$ cat src/rtl/exmem_pkg.sv
// Shared EX/MEM types: the control bundle, the width constant and a macro that
// builds the payload struct for any DATA_W/REG_ADDR_W.
`ifndef EXMEM_PKG_SV
`define EXMEM_PKG_SV

package exmem_pkg;

  localparam int EXMEM_CTRL_W = 5;

  typedef struct packed {
    logic wbs;
    logic mm;
    logic wm;
    logic ni;
    logic wme;
  } exmem_ctrl_t;

  function automatic int exmem_payload_w(input int data_w, input int reg_addr_w);
    return EXMEM_CTRL_W + 2 * data_w + reg_addr_w;
  endfunction

endpackage

// Packages cannot take parameters, so the width-dependent payload is a macro.
`define EXMEM_PAYLOAD_T(dw, aw) \
  struct packed { \
    exmem_pkg::exmem_ctrl_t ctrl; \
    logic [(dw)-1:0] alu_result; \
    logic [(dw)-1:0] mem_data; \
    logic [(aw)-1:0] reg_dest; \
  }

`endif

$ cat src/rtl/execute_memory_stage_if.sv
// EX/MEM boundary bus: execute-side inputs, memory-side outputs and the handshakes.
// master = surrounding pipeline, slave = the stage register.
interface execute_memory_stage_if #(
  parameter int DATA_W     = 16,
  parameter int REG_ADDR_W = 5
);
  logic                  in_valid;
  logic                  in_ready;
  logic                  flush;
  logic                  wbs_in, mm_in, wm_in, ni_in, wme_in;
  logic [DATA_W-1:0]     alu_result_in;
  logic [DATA_W-1:0]     mem_data_in;
  logic [REG_ADDR_W-1:0] reg_dest_in;

  logic                  out_valid;
  logic                  out_ready;
  logic                  wbs_out, mm_out, wm_out, ni_out, wme_out;
  logic [DATA_W-1:0]     alu_result_out;
  logic [DATA_W-1:0]     mem_data_out;
  logic [REG_ADDR_W-1:0] reg_dest_out;

  modport master (
    output in_valid, flush, wbs_in, mm_in, wm_in, ni_in, wme_in,
           alu_result_in, mem_data_in, reg_dest_in, out_ready,
    input  in_ready, out_valid, wbs_out, mm_out, wm_out, ni_out, wme_out,
           alu_result_out, mem_data_out, reg_dest_out
  );

  modport slave (
    input  in_valid, flush, wbs_in, mm_in, wm_in, ni_in, wme_in,
           alu_result_in, mem_data_in, reg_dest_in, out_ready,
    output in_ready, out_valid, wbs_out, mm_out, wm_out, ni_out, wme_out,
           alu_result_out, mem_data_out, reg_dest_out
  );
endinterface

$ cat src/rtl/pipe_skid_reg.sv
// Generic valid/ready pipeline register on a packed vector with synchronous flush.
// Optional 1-entry skid buffer when EXMEM_SKID_EN is defined.
module pipe_skid_reg #(
  parameter int W               = 8,
  parameter bit RESET_DATA_ZERO = 1'b1
) (
  input  logic         clk,
  input  logic         rst_n,
  input  logic         flush,
  input  logic         in_valid,
  output logic         in_ready,
  input  logic [W-1:0] in_data,
  output logic         out_valid,
  input  logic         out_ready,
  output logic [W-1:0] out_data
);

  logic         main_valid;
  logic [W-1:0] main_data;
  logic         main_free;

  // Main slot can take new content if empty or being drained this edge.
  assign main_free = !main_valid || out_ready;
  assign out_valid = main_valid;
  assign out_data  = main_data;

`ifdef EXMEM_SKID_EN
  logic         skid_valid;
  logic [W-1:0] skid_data;
  logic         in_xfer;

  // Registered ready: no combinational path from out_ready.
  assign in_ready = !skid_valid;
  assign in_xfer  = in_valid && !skid_valid;

  always_ff @(posedge clk or negedge rst_n) begin
    if (!rst_n) begin
      main_valid <= 1'b0;
      skid_valid <= 1'b0;
      if (RESET_DATA_ZERO) begin
        main_data <= '0;
        skid_data <= '0;
      end
    end else if (flush) begin
      main_valid <= 1'b0;
      skid_valid <= 1'b0;
    end else if (main_free) begin
      if (skid_valid) begin
        main_valid <= 1'b1;
        main_data  <= skid_data;
        skid_valid <= 1'b0;
      end else begin
        main_valid <= in_xfer;
        if (in_xfer) main_data <= in_data;
      end
    end else if (in_xfer) begin
      skid_valid <= 1'b1;
      skid_data  <= in_data;
    end
  end
`else
  assign in_ready = main_free;

  always_ff @(posedge clk or negedge rst_n) begin
    if (!rst_n) begin
      main_valid <= 1'b0;
      if (RESET_DATA_ZERO) main_data <= '0;
    end else if (flush) begin
      main_valid <= 1'b0;
    end else if (main_free) begin
      main_valid <= in_valid;
      if (in_valid) main_data <= in_data;
    end
  end
`endif

endmodule

$ cat src/rtl/execute_memory_stage.sv
// EX/MEM pipeline boundary: packs the execute result into a pipe_skid_reg and gates
// the control outputs with out_valid. Skid buffering is enabled by EXMEM_SKID_EN.
module execute_memory_stage
  import exmem_pkg::*;
#(
  parameter int DATA_W          = 16,
  parameter int REG_ADDR_W      = 5,
  parameter bit RESET_CTRL_ZERO = 1'b1
) (
  input logic                   clk,
  input logic                   rst_n,
  execute_memory_stage_if.slave bus
);

  typedef `EXMEM_PAYLOAD_T(DATA_W, REG_ADDR_W) exmem_payload_t;

  localparam int PAYLOAD_W = exmem_payload_w(DATA_W, REG_ADDR_W);

  exmem_payload_t pl_in;
  exmem_payload_t pl_out;
  logic           valid_q;

  assign pl_in.ctrl.wbs   = bus.wbs_in;
  assign pl_in.ctrl.mm    = bus.mm_in;
  assign pl_in.ctrl.wm    = bus.wm_in;
  assign pl_in.ctrl.ni    = bus.ni_in;
  assign pl_in.ctrl.wme   = bus.wme_in;
  assign pl_in.alu_result = bus.alu_result_in;
  assign pl_in.mem_data   = bus.mem_data_in;
  assign pl_in.reg_dest   = bus.reg_dest_in;

  pipe_skid_reg #(
    .W               (PAYLOAD_W),
    .RESET_DATA_ZERO (RESET_CTRL_ZERO)
  ) u_pipe (
    .clk       (clk),
    .rst_n     (rst_n),
    .flush     (bus.flush),
    .in_valid  (bus.in_valid),
    .in_ready  (bus.in_ready),
    .in_data   (pl_in),
    .out_valid (valid_q),
    .out_ready (bus.out_ready),
    .out_data  (pl_out)
  );

  // A bubble must never write memory or the register file.
  assign bus.out_valid      = valid_q;
  assign bus.wbs_out        = pl_out.ctrl.wbs & valid_q;
  assign bus.mm_out         = pl_out.ctrl.mm  & valid_q;
  assign bus.wm_out         = pl_out.ctrl.wm  & valid_q;
  assign bus.ni_out         = pl_out.ctrl.ni  & valid_q;
  assign bus.wme_out        = pl_out.ctrl.wme & valid_q;
  assign bus.alu_result_out = pl_out.alu_result;
  assign bus.mem_data_out   = pl_out.mem_data;
  assign bus.reg_dest_out   = pl_out.reg_dest;

endmodule

$ cat src/flat_wrapper.sv
// flat-port wrapper written by rule: the top's interface ports become plain ports
module execute_memory_stage_flat import exmem_pkg::*;
#(
  parameter int DATA_W          = 16,
  parameter int REG_ADDR_W      = 5,
  parameter bit RESET_CTRL_ZERO = 1'b1
)
  (clk, rst_n, bus_in_valid, bus_flush, bus_wbs_in, bus_mm_in, bus_wm_in, bus_ni_in, bus_wme_in, bus_alu_result_in, bus_mem_data_in, bus_reg_dest_in, bus_out_ready, bus_in_ready, bus_out_valid, bus_wbs_out, bus_mm_out, bus_wm_out, bus_ni_out, bus_wme_out, bus_alu_result_out, bus_mem_data_out, bus_reg_dest_out);
  execute_memory_stage_if #(.DATA_W(DATA_W), .REG_ADDR_W(REG_ADDR_W)) bus_i ();
  input logic clk;
  input logic rst_n;
  input wire logic [$bits(bus_i.in_valid)-1:0] bus_in_valid;
  input wire logic [$bits(bus_i.flush)-1:0] bus_flush;
  input wire logic [$bits(bus_i.wbs_in)-1:0] bus_wbs_in;
  input wire logic [$bits(bus_i.mm_in)-1:0] bus_mm_in;
  input wire logic [$bits(bus_i.wm_in)-1:0] bus_wm_in;
  input wire logic [$bits(bus_i.ni_in)-1:0] bus_ni_in;
  input wire logic [$bits(bus_i.wme_in)-1:0] bus_wme_in;
  input wire logic [$bits(bus_i.alu_result_in)-1:0] bus_alu_result_in;
  input wire logic [$bits(bus_i.mem_data_in)-1:0] bus_mem_data_in;
  input wire logic [$bits(bus_i.reg_dest_in)-1:0] bus_reg_dest_in;
  input wire logic [$bits(bus_i.out_ready)-1:0] bus_out_ready;
  output wire logic [$bits(bus_i.in_ready)-1:0] bus_in_ready;
  output wire logic [$bits(bus_i.out_valid)-1:0] bus_out_valid;
  output wire logic [$bits(bus_i.wbs_out)-1:0] bus_wbs_out;
  output wire logic [$bits(bus_i.mm_out)-1:0] bus_mm_out;
  output wire logic [$bits(bus_i.wm_out)-1:0] bus_wm_out;
  output wire logic [$bits(bus_i.ni_out)-1:0] bus_ni_out;
  output wire logic [$bits(bus_i.wme_out)-1:0] bus_wme_out;
  output wire logic [$bits(bus_i.alu_result_out)-1:0] bus_alu_result_out;
  output wire logic [$bits(bus_i.mem_data_out)-1:0] bus_mem_data_out;
  output wire logic [$bits(bus_i.reg_dest_out)-1:0] bus_reg_dest_out;
  assign bus_i.in_valid = bus_in_valid;
  assign bus_i.flush = bus_flush;
  assign bus_i.wbs_in = bus_wbs_in;
  assign bus_i.mm_in = bus_mm_in;
  assign bus_i.wm_in = bus_wm_in;
  assign bus_i.ni_in = bus_ni_in;
  assign bus_i.wme_in = bus_wme_in;
  assign bus_i.alu_result_in = bus_alu_result_in;
  assign bus_i.mem_data_in = bus_mem_data_in;
  assign bus_i.reg_dest_in = bus_reg_dest_in;
  assign bus_i.out_ready = bus_out_ready;
  assign bus_in_ready = bus_i.in_ready;
  assign bus_out_valid = bus_i.out_valid;
  assign bus_wbs_out = bus_i.wbs_out;
  assign bus_mm_out = bus_i.mm_out;
  assign bus_wm_out = bus_i.wm_out;
  assign bus_ni_out = bus_i.ni_out;
  assign bus_wme_out = bus_i.wme_out;
  assign bus_alu_result_out = bus_i.alu_result_out;
  assign bus_mem_data_out = bus_i.mem_data_out;
  assign bus_reg_dest_out = bus_i.reg_dest_out;
  execute_memory_stage #(.DATA_W(DATA_W), .REG_ADDR_W(REG_ADDR_W), .RESET_CTRL_ZERO(RESET_CTRL_ZERO)) u_core (.clk(clk), .rst_n(rst_n), .bus(bus_i));
endmodule
$ cat config.mk
export PLATFORM = ihp-sg13g2
export DESIGN_NAME = execute_memory_stage_flat
export DESIGN_NICKNAME = d
export VERILOG_FILES = /design/src/rtl/exmem_pkg.sv /design/src/rtl/execute_memory_stage_if.sv /design/src/rtl/pipe_skid_reg.sv /design/src/rtl/execute_memory_stage.sv /design/src/flat_wrapper.sv
export SDC_FILE = /design/constraint.sdc
export NUM_CORES = 1
export LEC_CHECK = 0
export BUFFER_PORTS_ARGS = -buffer_cell sg13g2_buf_4
export CAP_MARGIN = 20
export CORE_MARGIN = 20
export CORE_UTILIZATION = 48
export DETAILED_ROUTE_END_ITERATION = 8
export PLACE_DENSITY = 0.82
export SYNTH_ARGS = -nofsm -noshare
export SYNTH_HDL_FRONTEND = slang
export SYNTH_SLANG_ARGS = --single-unit
$ cat constraint.sdc
create_clock -name clk -period 1.05 [get_ports clk]
set_input_delay 0.21 -clock clk [delete_from_list [all_inputs] [get_ports clk]]
set_output_delay 0.21 -clock clk [all_outputs]
set_load 0.01 [all_outputs]
Yosys cells after proc, flatten, opt, wreduce, memory -nomap -nowiden
Index checks and enable logic that the tools add are counted.

operators by class
  add/subtract/negate cells = 0
  $mul = 0
  divide/modulo/power cells = 0
  order comparisons = 0
  equality and inequality tests = 0
  shift-type cells = 0
  mux-type cells = 2
  bitwise operators = 6
  reduce and logical (&&, ||, !) cells = 4

operators by type and width
  operator           number
  $and 1x1->1        5
  $reduce_and 3->1   1
  $mux 1             2
  $reduce_bool 2->1  1
  $logic_not 1->1    1
  $logic_or 1x1->1   1
  $not 1->1          1

storage, ports and cells
  register bits = 43
  bits in latches = 0
  RAM bits = 0
  bits in read-only memories = 0
  input port bits = 47
  output and inout port bits = 44
  logic and storage cells = 14
  memories = 0

Logic depth before layout (Yosys ltp)
Gate-level depths: netlist (run 1).

  depth in word-level cells = 4
  mapped depth = 5
  mapped depth without buffers = 3

By module
From an unflattened synthesis (run 1), not the netlist that was laid out.

unflattened totals
  cells, all modules = 100
  area, all modules = 3193.3 µm²

modules (own cells, without submodules)
  module                times used  cells each  area each (µm²)  sequential area each (µm²)
  pipe_skid_reg         1           95          3148.0           2106.5
  execute_memory_stage  1           5           45.4             0.0

Worst setup path before layout (run 1)
OpenSTA, ideal clock, no wires.

  kind = input to register
  from = in bus_out_ready
  to = reg u_core.u_pipe.main_data[40] (netlist: u_core.u_pipe.out_data[40])
  setup time = 0.122 ns
  data arrival time = 0.723 ns
  data required time = 0.928 ns
  setup slack = 0.205 ns
  stages on the path = 5
  buffers on the path = 2
  cell sequence = nand2b_2 > and2_2 > buf_16 > buf_16 > mux2_1

between the ends
  word-level cells in the longest chain between the ends = 2

RTL lines
  what                               line                 RTL
  start: declaration                 flat_wrapper.sv:22   input wire logic [$bits(bus_i.out_ready)-1:0] bus_out_ready;
  $logic_or 1x1->1                   pipe_skid_reg.sv:23  assign main_free = !main_valid || out_ready;
  $reduce_and 3->1 (no source line)  --
  end signal: assignment             pipe_skid_reg.sv:72  if (in_valid) main_data <= in_data;
  end: declaration                   pipe_skid_reg.sv:19  logic [W-1:0] main_data;

Every way passes these cells.
A chain may end at the register's enable or synchronous reset.

Final worst setup path (run 1)
  from = reg u_core.u_pipe.main_valid (netlist: u_core.u_pipe.out_valid)
  to = reg u_core.u_pipe.main_data[37] (netlist: u_core.u_pipe.out_data[37])

between the ends
  word-level cells in the longest chain between the ends = 3

RTL lines
  what                               line                 RTL
  start: declaration                 pipe_skid_reg.sv:18  logic main_valid;
  start signal: assignment           pipe_skid_reg.sv:71  main_valid <= in_valid;
  $logic_not 1->1                    pipe_skid_reg.sv:23
  $logic_or 1x1->1                   pipe_skid_reg.sv:23
  $reduce_and 3->1 (no source line)  --

Every way passes these cells.

==> results_tabular.tex, run 1 <==
\begin{tabular}{lr}
\hline
Metric & Value \\
\hline
\multicolumn{2}{l}{\textbf{Worst setup path}} \\
\quad Cells along the critical path & nand2b\_2, and2\_2, buf\_8, buf\_2, mux2\_1 \\
\quad Req. time, crit path & about 1200 ps \\
\quad Critical register-to-register path startpoint & u\_core.u\_pipe.out\_valid \\
\quad Flop-to-flop setup slack & about 94 ps \\
\quad Startpoint type of the worst setup path & flip-flop \\
\quad Number of cells traversed by the worst register-to-register path & 5 \\
\quad Critical-path maximum fanout & 8 \\
\quad Worst Path Buf+Inv & 2 \\
\quad CP delay by family, top & flip-flops \\
\quad RR Endpoint & u\_core.u\_pipe.out\_data[37] \\
\quad Critical path's largest stage delay & approximately 260 ps \\
\quad Cell at the slowest stage of the critical path & sg13g2\_dfrbpq\_1 \\
\quad Data arrival at the endpoint of the critical path & about 1100 ps \\
\quad CP Capture Type & flip-flop \\
\quad Crit Path Category & flip-flop to flip-flop \\
\multicolumn{2}{l}{\textbf{CTS}} \\
\quad Clock latency of the later-clocked register in the worst-skew pair & approximately 230 ps \\
\quad Number of buffers added for setup after CTS & 0 \\
\quad H-tree depth & 3 \\
\quad Count of cells resized by post-cts repair & 0 \\
\quad Clock Root Buffer & sg13g2\_buf\_4 \\
\quad TritonCTS clock tree & done \\
\quad Maximum buffer depth of the clock tree & 2 \\
\quad Number of hold buffers added after CTS & 0 \\
\quad Total clock buffers created by CTS & 9 \\
\quad Clock transition time at the flip-flop clock pins of the worst setup and hold paths & 50 ps \\
\quad CTS sink count & 43 \\
\multicolumn{2}{l}{\textbf{Synthesis}} \\
\quad Syn\_nets & approximately 180 \\
\quad Fraction of the yosys area taken by sequential cells & between 60\% and 70\% \\
\quad Yosys cell types & 11 \\
\quad Count of state elements after synthesis & 43 \\
\quad Combined area of all synthesized cells & between 3000 and 4000 sq um \\
\quad Mean instance size in the synthesized netlist & roughly 25 sq um \\
\quad Simple-Gate Fraction of Synth Area & 2.408\% \\
\quad Compound-gate portion of the synthesized area & 0.2618\% \\
\quad Post-synthesis cell count & 137 \\
\quad Xor and xnor fraction of the mapped netlist area & 0\% \\
\quad Synth warn & 1 \\
\quad Largest family of logic cells by synthesized area & multiplexers \\
\quad Mux cell area share after synthesis & 22.09\% \\
\multicolumn{2}{l}{\textbf{Place}} \\
\quad Final GP Congestion & approximately 0.55 \\
\quad Worst setup slack after placement & 40.89 ps \\
\quad Number of port buffers & 90 \\
\quad HPWL after detailed placement & 5810 um \\
\multicolumn{2}{l}{\textbf{Hold path}} \\
\quad Launch point of the worst hold path & bus\_flush \\
\quad End point of the most critical hold path & u\_core.u\_pipe.out\_valid \\
\quad Kind of path behind the tightest hold check & input pin to flip-flop \\
\quad Cell depth of the worst hold path & 2 \\
\multicolumn{2}{l}{\textbf{STA}} \\
\quad Time the worst path needs with I/O delays and setup & approximately 960 ps \\
\quad Fin. Hold Viols & 0 \\
\quad Share of the clock period used by the worst path after layout & 91.07\% \\
\quad Tightest slew margin relative to the limit & 90.84\% \\
\quad Largest clock skew in the final design & approximately 6.0 ps \\
\quad Number of max-fanout violations in the final report & 0 \\
\quad Max-slew violation count & 0 \\
\quad Post-Route Setup TNS & 0 ps \\
\quad Setup violations, final & 0 \\
\quad Fmax & between 1 and 1.5 GHz \\
\quad Measured slew at the worst slew-check pin & 229.7 ps \\
\quad Unrepaired setup endpoints after global routing & false \\
\quad Setup ws final & about 94 ps \\
\quad Final Hold Slack & 110.6 ps \\
\multicolumn{2}{l}{\textbf{Floorplan}} \\
\quad Area of the die & 15620 sq um \\
\quad Placeable core region & about 6700 sq um \\
\quad DIE WIDTH & approximately 120 um \\
\quad Num rows & 21 \\
\quad IO Count & between 90 and 100 \\
\quad Starting utilization of the core area & 51.68\% \\
\quad Die height & approximately 120 um \\
\quad Total number of tap cells & 0 \\
\multicolumn{2}{l}{\textbf{Routing}} \\
\quad Number of detailed-route iterations in the first pass & 3 \\
\quad Metal4 WL & $\sim$3 um \\
\quad Final routed wire length divided by cell count & between 30 and 40 um \\
\quad Drt initial violations & 24 \\
\quad Vias per inst & between 5 and 6 \\
\quad Metal3 routed wirelength & between 3000 and 4000 um \\
\quad DRT Metal2 WL & around 3700 um \\
\quad Wire length after detailed routing & 6836 um \\
\quad Remaining antenna violation count after routing & 0 \\
\quad Total number of vias & around 1100 \\
\quad Post-detailed-route DRC marker count & 0 \\
\multicolumn{2}{l}{\textbf{Cells and area}} \\
\quad Highest-count cells in the layout ignoring fill and taps & 99 x sg13g2\_buf\_4, 43 x sg13g2\_dfrbpq\_1, 40 x sg13g2\_mux2\_1, 8 x sg13g2\_buf\_1, 6 x sg13g2\_inv\_1 \\
\quad Number of fill cells in the layout & approximately 290 \\
\quad Total inserted antenna cells & 0 \\
\quad Share of the core filled with cells in the final layout & 68.67\% \\
\quad Number of nets in the finished design & between 200 and 300 \\
\quad Fraction of layout cells with a size suffix above 1 & 51.64\% \\
\quad Layout Area Growth over Synthesis & 32.88\% \\
\quad Most common cell after layout, fill and taps aside & sg13g2\_buf\_4 \\
\multicolumn{2}{l}{\textbf{GRT}} \\
\quad Initial antenna violation count & 0 \\
\quad Total grt overflow & 0 \\
\quad Maximum number of pins on one net before global-route repair & 9 \\
\quad Wire length of the first global-routing pass & approximately 10000 um \\
\quad Tot GR Track Use & between 6 and 7\% \\
\quad Number of global-route vias before repair & about 1300 \\
\multicolumn{2}{l}{\textbf{Power}} \\
\quad Post-route total power & 4.024 mW \\
\quad Worst vdd rail ir drop & approximately 3.8 mV \\
\quad Leakage power of the design & 180.0 nW \\
\quad Total power per unit cell area & 873.8 nW/um\^{}2 \\
\multicolumn{2}{l}{\textbf{Outcome}} \\
\quad Run status & completed \\
\multicolumn{2}{l}{\textbf{Run}} \\
\quad MaxCap Viol Count & 0 \\
\hline
\end{tabular}
-- Yosys cell counts --
cell	number	area, sq um
sg13g2_dfrbpq_1	43	2107
sg13g2_mux2_1	40	725.8
sg13g2_buf_1	37	268.5
sg13g2_and2_1	5	45.36
sg13g2_buf_16	5	226.8
sg13g2_mux2_2	2	39.92
sg13g2_a21oi_1	1	9.072
sg13g2_and2_2	1	10.89
sg13g2_inv_1	1	5.443
sg13g2_nand2b_2	1	14.52
sg13g2_nor2b_2	1	12.70
-- stage by stage --
| step | cell area (sq um) | std cells |
|---|---|---|
| after CTS | 4605 | 213 |
| final | 4605 | 213 |
| after detailed placement | 4447 | 199 |
| after floorplan | 3466 | 137 |
| after global routing | 4605 | 213 |
| after global placement | 4447 | 199 |
-- area by class of cell --
cell class,instances,area [sq um],share of cell area (%)
clock buffer,9,130.6,2.837
sequential,43,2107,45.74
clock inverter,5,27.22,0.5910
multi-input combinational,51,858.2,18.64
inverter,1,5.443,0.1182
timing repair buffer,104,1477,32.07
-- worst register-to-register path, stage delays in order, from the launching register on --
cell and delay [ps]:
sg13g2_dfrbpq_1 260, sg13g2_nand2b_2 100, sg13g2_and2_2 140, sg13g2_buf_8 100, sg13g2_buf_2 100, sg13g2_mux2_1 140
-- state kept, by name, summed over array words and instances (netlist names) --
register and count:
u_core.u_pipe.out_valid 1, u_core.u_pipe.out_data 42
-- worst max path at each step --
| stage | end | slack, ps | from | cells past startpoint |
|---|---|---|---|---|
| after CTS | u_core.u_pipe.out_data[41] | 90 | u_core.u_pipe.out_valid | 5 |
| after global routing | u_core.u_pipe.out_data[41] | 30 | u_core.u_pipe.out_valid | 5 |
| final | u_core.u_pipe.out_data[37] | 90 | u_core.u_pipe.out_valid | 5 |
| after floorplan | u_core.u_pipe.out_data[40] | 210 | bus_out_ready | 5 |
| after global placement | u_core.u_pipe.out_data[38] | 80 | bus_in_valid | 6 |
| after detailed placement | u_core.u_pipe.out_data[41] | 40 | bus_out_ready | 6 |
-- metal layers --
layer	vias up	part of all wire, %	global-route usage (%)
Metal5	-	0	0
Metal4	0	0.044	0
Metal3	2	46	10.14
Metal2	491	54	15.75
Metal1	606	-	-
-- cell families after synthesis --
kind of cell | Yosys count
flops | 43
buf+inv | 43
mux | 42
simple gates | 8
compound gates | 1
-- report_power, final --
| group | switching (mW) | internal [mW] |
|---|---|---|
| registers | 0.104 | 2.52 |
| clock network | 0.362 | 0.329 |
| logic | 0.223 | 0.489 |
Note: power is estimated with default switching activity, not from simulation.
==> run 2, diff against run 1 <==
Settings changed: CORE_UTILIZATION 48 to 52, GPL_ROUTABILITY_DRIVEN from default to 0, PLACE_DENSITY 0.82 to 0.88.
Clock period 1.05 ns to 1.2 ns, I/O delays scaled along.
==> results_tabular.tex, run 2 (synthesis results as in run 1) <==
\begin{tabular}{lr}
\hline
Metric & Value \\
\hline
\multicolumn{2}{l}{\textbf{Outcome}} \\
\quad Run status & completed (unchanged) \\
\multicolumn{2}{l}{\textbf{Floorplan}} \\
\quad DIE WIDTH & 121.6 um (was 125.0 um) \\
\quad Total number of tap cells & 0 (unchanged) \\
\quad Placeable core region & 6133 sq um (was 6706 sq um) \\
\quad Area of the die & 14800 sq um (was 15620 sq um) \\
\quad Num rows & 20 (was 21) \\
\quad Die height & 121.6 um (was 125.0 um) \\
\quad Starting utilization of the core area & 56.51\% (was 51.68\%) \\
\quad IO Count & 91 (unchanged) \\
\multicolumn{2}{l}{\textbf{Worst setup path}} \\
\quad Crit path launch & u\_core.u\_pipe.out\_valid (unchanged) \\
\quad CP Capture Type & flip-flop (unchanged) \\
\quad Critical register-to-register path startpoint & u\_core.u\_pipe.out\_valid (unchanged) \\
\quad Crit Path Category & flip-flop to flip-flop (unchanged) \\
\quad Number of cells traversed by the worst register-to-register path & 4 (was 5) \\
\quad Worst Path Buf+Inv & 1 (was 2) \\
\quad RR Endpoint & u\_core.u\_pipe.out\_data[22] (was u\_core.u\_pipe.out\_data[37]) \\
\quad CP delay by family, top & simple AND/OR/NAND/NOR gates (was flip-flops) \\
\quad Flop-to-flop setup slack & 220 ps (was 90 ps) \\
\quad Cells along the critical path & nand2b\_2, and2\_2, buf\_2, mux2\_1 (was nand2b\_2, and2\_2, buf\_8, buf\_2, mux2\_1) \\
\quad Req. time, crit path & 1310 ps (was 1160 ps) \\
\quad Startpoint type of the worst setup path & flip-flop (unchanged) \\
\quad Data arrival at the endpoint of the critical path & 1090 ps (was 1060 ps) \\
\quad Critical-path maximum fanout & 8 (unchanged) \\
\quad Cell at the slowest stage of the critical path & sg13g2\_dfrbpq\_1 (unchanged) \\
\quad Critical path's largest stage delay & 240 ps (was 260 ps) \\
\multicolumn{2}{l}{\textbf{STA}} \\
\quad Unrepaired setup endpoints after global routing & false (unchanged) \\
\quad Largest clock skew in the final design & 2.387 ps (was 5.968 ps) \\
\quad Setup ws final & 220.1 ps (was 93.79 ps) \\
\quad Measured slew at the worst slew-check pin & 197.9 ps (was 229.7 ps) \\
\quad Post-Route Setup TNS & 0 ps (unchanged) \\
\quad Max-slew violation count & 0 (unchanged) \\
\quad Fin. Hold Viols & 0 (unchanged) \\
\quad Setup violations, final & 0 (unchanged) \\
\quad Share of the clock period used by the worst path after layout & 81.65\% (was 91.07\%) \\
\quad Number of max-fanout violations in the final report & 0 (unchanged) \\
\quad Fmax & 1.021 GHz (was 1.046 GHz) \\
\quad Tightest slew margin relative to the limit & 92.11\% (was 90.84\%) \\
\quad Time the worst path needs with I/O delays and setup & 979.9 ps (was 956.2 ps) \\
\multicolumn{2}{l}{\textbf{Cells and area}} \\
\quad Number of nets in the finished design & 257 (unchanged) \\
\quad Non-filler cells in the finished layout & 213 (unchanged) \\
\quad Final Cell Area & 4639 sq um (was 4605 sq um) \\
\quad Most common cell after layout, fill and taps aside & sg13g2\_buf\_4 (unchanged) \\
\quad Highest-count cells in the layout ignoring fill and taps & 99 x sg13g2\_buf\_4, 43 x sg13g2\_dfrbpq\_1, 40 x sg13g2\_mux2\_1, 6 x sg13g2\_inv\_1, 6 x sg13g2\_buf\_8 (was 99 x sg13g2\_buf\_4, 43 x sg13g2\_dfrbpq\_1, 40 x sg13g2\_mux2\_1, 8 x sg13g2\_buf\_1, 6 x sg13g2\_inv\_1) \\
\quad Layout Area Growth over Synthesis & 33.87\% (was 32.88\%) \\
\quad Fraction of layout cells with a size suffix above 1 & 53.05\% (was 51.64\%) \\
\quad Total inserted antenna cells & 0 (unchanged) \\
\quad Number of flip-flops under the largest register name & 42 (unchanged) \\
\multicolumn{2}{l}{\textbf{Place}} \\
\quad HPWL after detailed placement & 5610 um (was 5810 um) \\
\quad Worst setup slack after placement & 116.9 ps (was 40.89 ps) \\
\quad Number of placed instances, taps included & 199 (unchanged) \\
\quad Total placed instance area & 4482 sq um (was 4447 sq um) \\
\quad Number of port buffers & 90 (unchanged) \\
\multicolumn{2}{l}{\textbf{CTS}} \\
\quad Number of hold buffers added after CTS & 0 (unchanged) \\
\quad Clock Root Buffer & sg13g2\_buf\_4 (unchanged) \\
\quad Maximum buffer depth of the clock tree & 2 (unchanged) \\
\quad Clock transition time at the flip-flop clock pins of the worst setup and hold paths & 40 ps (was 50 ps) \\
\quad Count of cells resized by post-cts repair & 0 (unchanged) \\
\quad Clock latency of the later-clocked register in the worst-skew pair & 220 ps (was 230 ps) \\
\quad TritonCTS clock tree & done (unchanged) \\
\quad Number of buffers added for setup after CTS & 0 (unchanged) \\
\quad Total clock buffers created by CTS & 9 (unchanged) \\
\quad CTS sink count & 43 (unchanged) \\
\quad H-tree depth & 3 (unchanged) \\
\multicolumn{2}{l}{\textbf{Routing}} \\
\quad Metal3 routed wirelength & 3271 um (was 3169 um) \\
\quad DRT Metal2 WL & 3213 um (was 3663 um) \\
\quad Vias per inst & 5.211 (was 5.160) \\
\quad Remaining antenna violation count after routing & 0 (unchanged) \\
\quad Wire length after detailed routing & 6546 um (was 6836 um) \\
\quad Post-detailed-route DRC marker count & 0 (unchanged) \\
\quad Number of detailed-route iterations in the first pass & 4 (was 3) \\
\quad Final routed wire length divided by cell count & 30.73 um (was 32.09 um) \\
\quad Metal4 WL & 61 um (was 3 um) \\
\quad Drt initial violations & 51 (was 24) \\
\quad Total number of vias & 1110 (was 1099) \\
\multicolumn{2}{l}{\textbf{GRT}} \\
\quad Wire length of the first global-routing pass & 9842 um (was 10240 um) \\
\quad Maximum number of pins on one net before global-route repair & 9 (unchanged) \\
\quad Total grt overflow & 0 (unchanged) \\
\quad Number of global-route vias before repair & 1335 (was 1271) \\
\quad Initial antenna violation count & 0 (unchanged) \\
\quad Tot GR Track Use & 6.477\% (was 6.301\%) \\
\multicolumn{2}{l}{\textbf{Run}} \\
\quad MaxCap Viol Count & 0 (unchanged) \\
\multicolumn{2}{l}{\textbf{Hold path}} \\
\quad Launch point of the worst hold path & bus\_flush (unchanged) \\
\quad Cell depth of the worst hold path & 2 (unchanged) \\
\quad End point of the most critical hold path & u\_core.u\_pipe.out\_valid (unchanged) \\
\quad Kind of path behind the tightest hold check & input pin to flip-flop (unchanged) \\
\multicolumn{2}{l}{\textbf{Power}} \\
\quad Total power per unit cell area & 756.8 nW/um\^{}2 (was 873.8 nW/um\^{}2) \\
\quad Worst vdd rail ir drop & 7.101 mV (was 3.812 mV) \\
\quad Leakage power of the design & 141.7 nW (was 180.0 nW) \\
\quad Post-route total power & 3.511 mW (was 4.024 mW) \\
\hline
\end{tabular}
## run 2: cell count changes in the layout (fill, tap and decap cells not counted)
cell,previous run,this run
sg13g2_buf_1,8,5
sg13g2_buf_8,4,6
sg13g2_buf_2,2,3
## run 2: metrics by stage
stage               util (%)  hold slack [ps]
floorplan                  -            292.7
global placement       73.08            309.2
detailed placement     73.08            312.2
CTS                    75.65            140.6
global route           75.65            129.3
finish                 75.65            151.4
## run 2: where the power goes
| part | total, mW | switching, mW | internal (mW) |
|---|---|---|---|
| registers | 2.29 | 0.0870 | 2.20 |
| logic | 0.629 | 0.195 | 0.433 |
| clock network | 0.592 | 0.305 | 0.288 |
## run 2: cell type report
cell class / count / area [sq um]
multi-input cells: 51 / 858.2
flip-flops and latches: 43 / 2107
inverters: 1 / 5.443
clock inverters: 5 / 27.22
fillers: 238 / 1493
repair buffers: 104 / 1511
clock buffers: 9 / 130.6
## run 2: layer usage
metal	vias to the layer above	part of all wire, %	track usage [%]
Metal3	9	50	10.88
Metal5	-	0	0
Metal4	0	0.93	0
Metal2	496	49	15.57
Metal1	605	-	-
## run 2: how the worst max path moves through the flow
stage                                       endpoint  depth (start not counted)
after floorplan           u_core.u_pipe.out_data[40]                          5
after global placement     u_core.u_pipe.out_data[8]                          6
after detailed placement   u_core.u_pipe.out_data[6]                          6
after CTS                  u_core.u_pipe.out_data[6]                          5
after global routing      u_core.u_pipe.out_data[22]                          4
final                     u_core.u_pipe.out_data[22]                          4
==> run 3, diff against run 2 <==
Settings changed: CORE_UTILIZATION 52 to 48, PLACE_DENSITY 0.88 to 0.82.
Clock period 1.2 ns to 1 ns, I/O delays scaled along.
==> results_tabular.tex, run 3 (synthesis results as in run 1) <==
\begin{tabular}{lr}
\hline
Metric & Value \\
\hline
\multicolumn{2}{l}{\textbf{CTS}} \\
\quad Clock latency of the later-clocked register in the worst-skew pair & 230 ps (was 220 ps) \\
\quad Maximum buffer depth of the clock tree & 2 (unchanged) \\
\quad Total clock buffers created by CTS & 9 (unchanged) \\
\quad Clock transition time at the flip-flop clock pins of the worst setup and hold paths & 40 ps (about the same) \\
\quad Number of hold buffers added after CTS & 0 (unchanged) \\
\quad TritonCTS clock tree & done (unchanged) \\
\quad Clock Root Buffer & sg13g2\_buf\_4 (unchanged) \\
\quad Number of buffers added for setup after CTS & 0 (unchanged) \\
\quad H-tree depth & 3 (unchanged) \\
\quad CTS sink count & 43 (unchanged) \\
\multicolumn{2}{l}{\textbf{GRT}} \\
\quad Wire length of the first global-routing pass & 9907 um (was 9842 um) \\
\quad Maximum number of pins on one net before global-route repair & 9 (unchanged) \\
\quad Tot GR Track Use & 6.061\% (was 6.477\%) \\
\quad Total grt overflow & 0 (unchanged) \\
\quad Number of global-route vias before repair & 1321 (was 1335) \\
\quad Initial antenna violation count & 0 (unchanged) \\
\multicolumn{2}{l}{\textbf{Worst setup path}} \\
\quad CP Capture Type & output pin (was flip-flop) \\
\quad Cells along the critical path & buf\_2, and2\_1, buf\_4 (was nand2b\_2, and2\_2, buf\_2, mux2\_1) \\
\quad Req. time, crit path & 800 ps (was 1310 ps) \\
\quad Data arrival at the endpoint of the critical path & 740 ps (was 1090 ps) \\
\quad Worst Path Buf+Inv & 2 (was 1) \\
\quad Cell at the slowest stage of the critical path & sg13g2\_dfrbpq\_1 (unchanged) \\
\quad CP delay by family, top & flip-flops (was simple AND/OR/NAND/NOR gates) \\
\quad Critical-path maximum fanout & 6 (was 8) \\
\quad Critical path's largest stage delay & 200 ps (was 240 ps) \\
\quad Startpoint type of the worst setup path & flip-flop (unchanged) \\
\quad Crit Path Category & flip-flop to output pin (was flip-flop to flip-flop) \\
\multicolumn{2}{l}{\textbf{Power}} \\
\quad Total power per unit cell area & 909.2 nW/um\^{}2 (was 756.8 nW/um\^{}2) \\
\quad Worst vdd rail ir drop & 5.565 mV (was 7.101 mV) \\
\quad Leakage power of the design & 175.9 nW (was 141.7 nW) \\
\multicolumn{2}{l}{\textbf{Cells and area}} \\
\quad Final Cell Area & 4636 sq um (was 4639 sq um) \\
\quad Number of nets in the finished design & 257 (unchanged) \\
\quad Layout Area Growth over Synthesis & 33.77\% (was 33.87\%) \\
\quad Highest-count cells in the layout ignoring fill and taps & 101 x sg13g2\_buf\_4, 43 x sg13g2\_dfrbpq\_1, 40 x sg13g2\_mux2\_1, 6 x sg13g2\_inv\_1 (was 99 x sg13g2\_buf\_4, 43 x sg13g2\_dfrbpq\_1, 40 x sg13g2\_mux2\_1, 6 x sg13g2\_inv\_1, 6 x sg13g2\_buf\_8) \\
\quad Total inserted antenna cells & 0 (unchanged) \\
\quad Most common cell after layout, fill and taps aside & sg13g2\_buf\_4 (unchanged) \\
\quad Fraction of layout cells with a size suffix above 1 & 53.05\% (unchanged) \\
\quad Non-filler cells in the finished layout & 213 (unchanged) \\
\quad Number of flip-flops under the largest register name & 42 (unchanged) \\
\multicolumn{2}{l}{\textbf{STA}} \\
\quad Unrepaired setup endpoints after global routing & false (unchanged) \\
\quad Number of max-fanout violations in the final report & 0 (unchanged) \\
\quad Fmax & 1.069 GHz \\
\quad Largest clock skew in the final design & 2.669 ps (was 2.387 ps) \\
\quad Tightest slew margin relative to the limit & 91.38\% (was 92.11\%) \\
\quad Measured slew at the worst slew-check pin & 216.0 ps (was 197.9 ps) \\
\quad Post-Route Setup TNS & 0 ps (unchanged) \\
\quad Time the worst path needs with I/O delays and setup & 935.5 ps \\
\quad Share of the clock period used by the worst path after layout & roughly 94\% \\
\quad Setup violations, final & 0 (unchanged) \\
\quad Max-slew violation count & 0 (unchanged) \\
\quad Fin. Hold Viols & 0 (unchanged) \\
\multicolumn{2}{l}{\textbf{Floorplan}} \\
\quad IO Count & 91 (unchanged) \\
\quad Total number of tap cells & 0 (unchanged) \\
\quad Starting utilization of the core area & 51.68\% (was 56.51\%) \\
\quad Area of the die & 15620 sq um (was 14800 sq um) \\
\quad Die height & 125.0 um (was 121.6 um) \\
\quad DIE WIDTH & 125.0 um (was 121.6 um) \\
\quad Num rows & 21 (was 20) \\
\quad Placeable core region & 6706 sq um (was 6133 sq um) \\
\multicolumn{2}{l}{\textbf{Routing}} \\
\quad Drt initial violations & 31 (was 51) \\
\quad Metal3 routed wirelength & 3139 um (was 3271 um) \\
\quad Number of detailed-route iterations in the first pass & 3 (was 4) \\
\quad Metal4 WL & 19 um (was 61 um) \\
\quad Wire length after detailed routing & 6619 um (was 6546 um) \\
\quad DRT Metal2 WL & 3460 um (was 3213 um) \\
\quad Remaining antenna violation count after routing & 0 (unchanged) \\
\quad Vias per inst & 5.155 (was 5.211) \\
\quad Post-detailed-route DRC marker count & 0 (unchanged) \\
\quad Final routed wire length divided by cell count & 31.08 um (was 30.73 um) \\
\quad Total number of vias & 1098 (was 1110) \\
\multicolumn{2}{l}{\textbf{Place}} \\
\quad Total placed instance area & 4476 sq um (was 4482 sq um) \\
\quad Number of port buffers & 90 (unchanged) \\
\quad HPWL after detailed placement & 5683 um (was 5610 um) \\
\quad Number of placed instances, taps included & 199 (unchanged) \\
\multicolumn{2}{l}{\textbf{Hold path}} \\
\quad Kind of path behind the tightest hold check & input pin to flip-flop (unchanged) \\
\multicolumn{2}{l}{\textbf{Run}} \\
\quad MaxCap Viol Count & 0 (unchanged) \\
\multicolumn{2}{l}{\textbf{Outcome}} \\
\quad Run status & completed (unchanged) \\
\hline
\end{tabular}
-- run 3: cell count changes in the layout (fill, tap and decap cells not counted) --
cell and change:
sg13g2_buf_4 +2, sg13g2_buf_2 -1, sg13g2_buf_8 -1
-- run 3: worst paths after layout --
kind                                                  from                          to  slack (ps)  cells past startpoint
worst max-delay path               u_core.u_pipe.out_valid                  bus_mm_out          60                      3
worst min-delay path                             bus_flush     u_core.u_pipe.out_valid         100                      2
worst max register to register     u_core.u_pipe.out_valid  u_core.u_pipe.out_data[34]         140                      5
worst min register to register  u_core.u_pipe.out_data[37]  u_core.u_pipe.out_data[37]         320                      1
max in group asynchronous                            rst_n   u_core.u_pipe.out_data[7]         530                      2
min in group asynchronous                            rst_n  u_core.u_pipe.out_data[21]         190                      1
-- run 3: where the power goes --
| group | internal [mW] | switching (mW) |
|---|---|---|
| sequential | 2.64 | 0.103 |
| clock | 0.345 | 0.370 |
| combinational | 0.519 | 0.233 |
-- run 3: cell type report --
cell class              instances  area (sq um)
flip-flops and latches         43          2107
repair buffers                104          1508
clock buffers                   9         130.6
fillers                       292          2070
clock inverters                 5         27.22
multi-input cells              51         858.2
inverters                       1         5.443
-- run 3: worst register-to-register path: stages (launching register included) --
cell and delay, ps:
sg13g2_dfrbpq_1 190, sg13g2_nand2b_2 50, sg13g2_and2_2 140, sg13g2_buf_8 100
sg13g2_buf_1 90, sg13g2_mux2_1 160
-- run 3: what timing repair did --
item                                    CTS  global route
endpoints found under the setup margin    0             5
resized for setup                         0             1
hold endpoints to repair                  0             0
-- run 3: per-layer routing --
layer   part of all wire (%)  track usage, %
Metal5                     0               0
Metal4                  0.29               0
Metal3                    47           9.889
Metal2                    52           14.97
-- run 3: metrics by stage --
step	hold WS [ps]	worst slack (ps)	power, mW	utilization (%)
finish	99.78	64.46	4.215	69.13
global route	80.34	8.007	4.371	69.13
CTS	95.12	6.851	4.260	69.10
detailed placement	309.2	5.899	3.546	66.75
global placement	297.1	36.82	3.519	66.75
floorplan	252.7	157.5	3.135	-
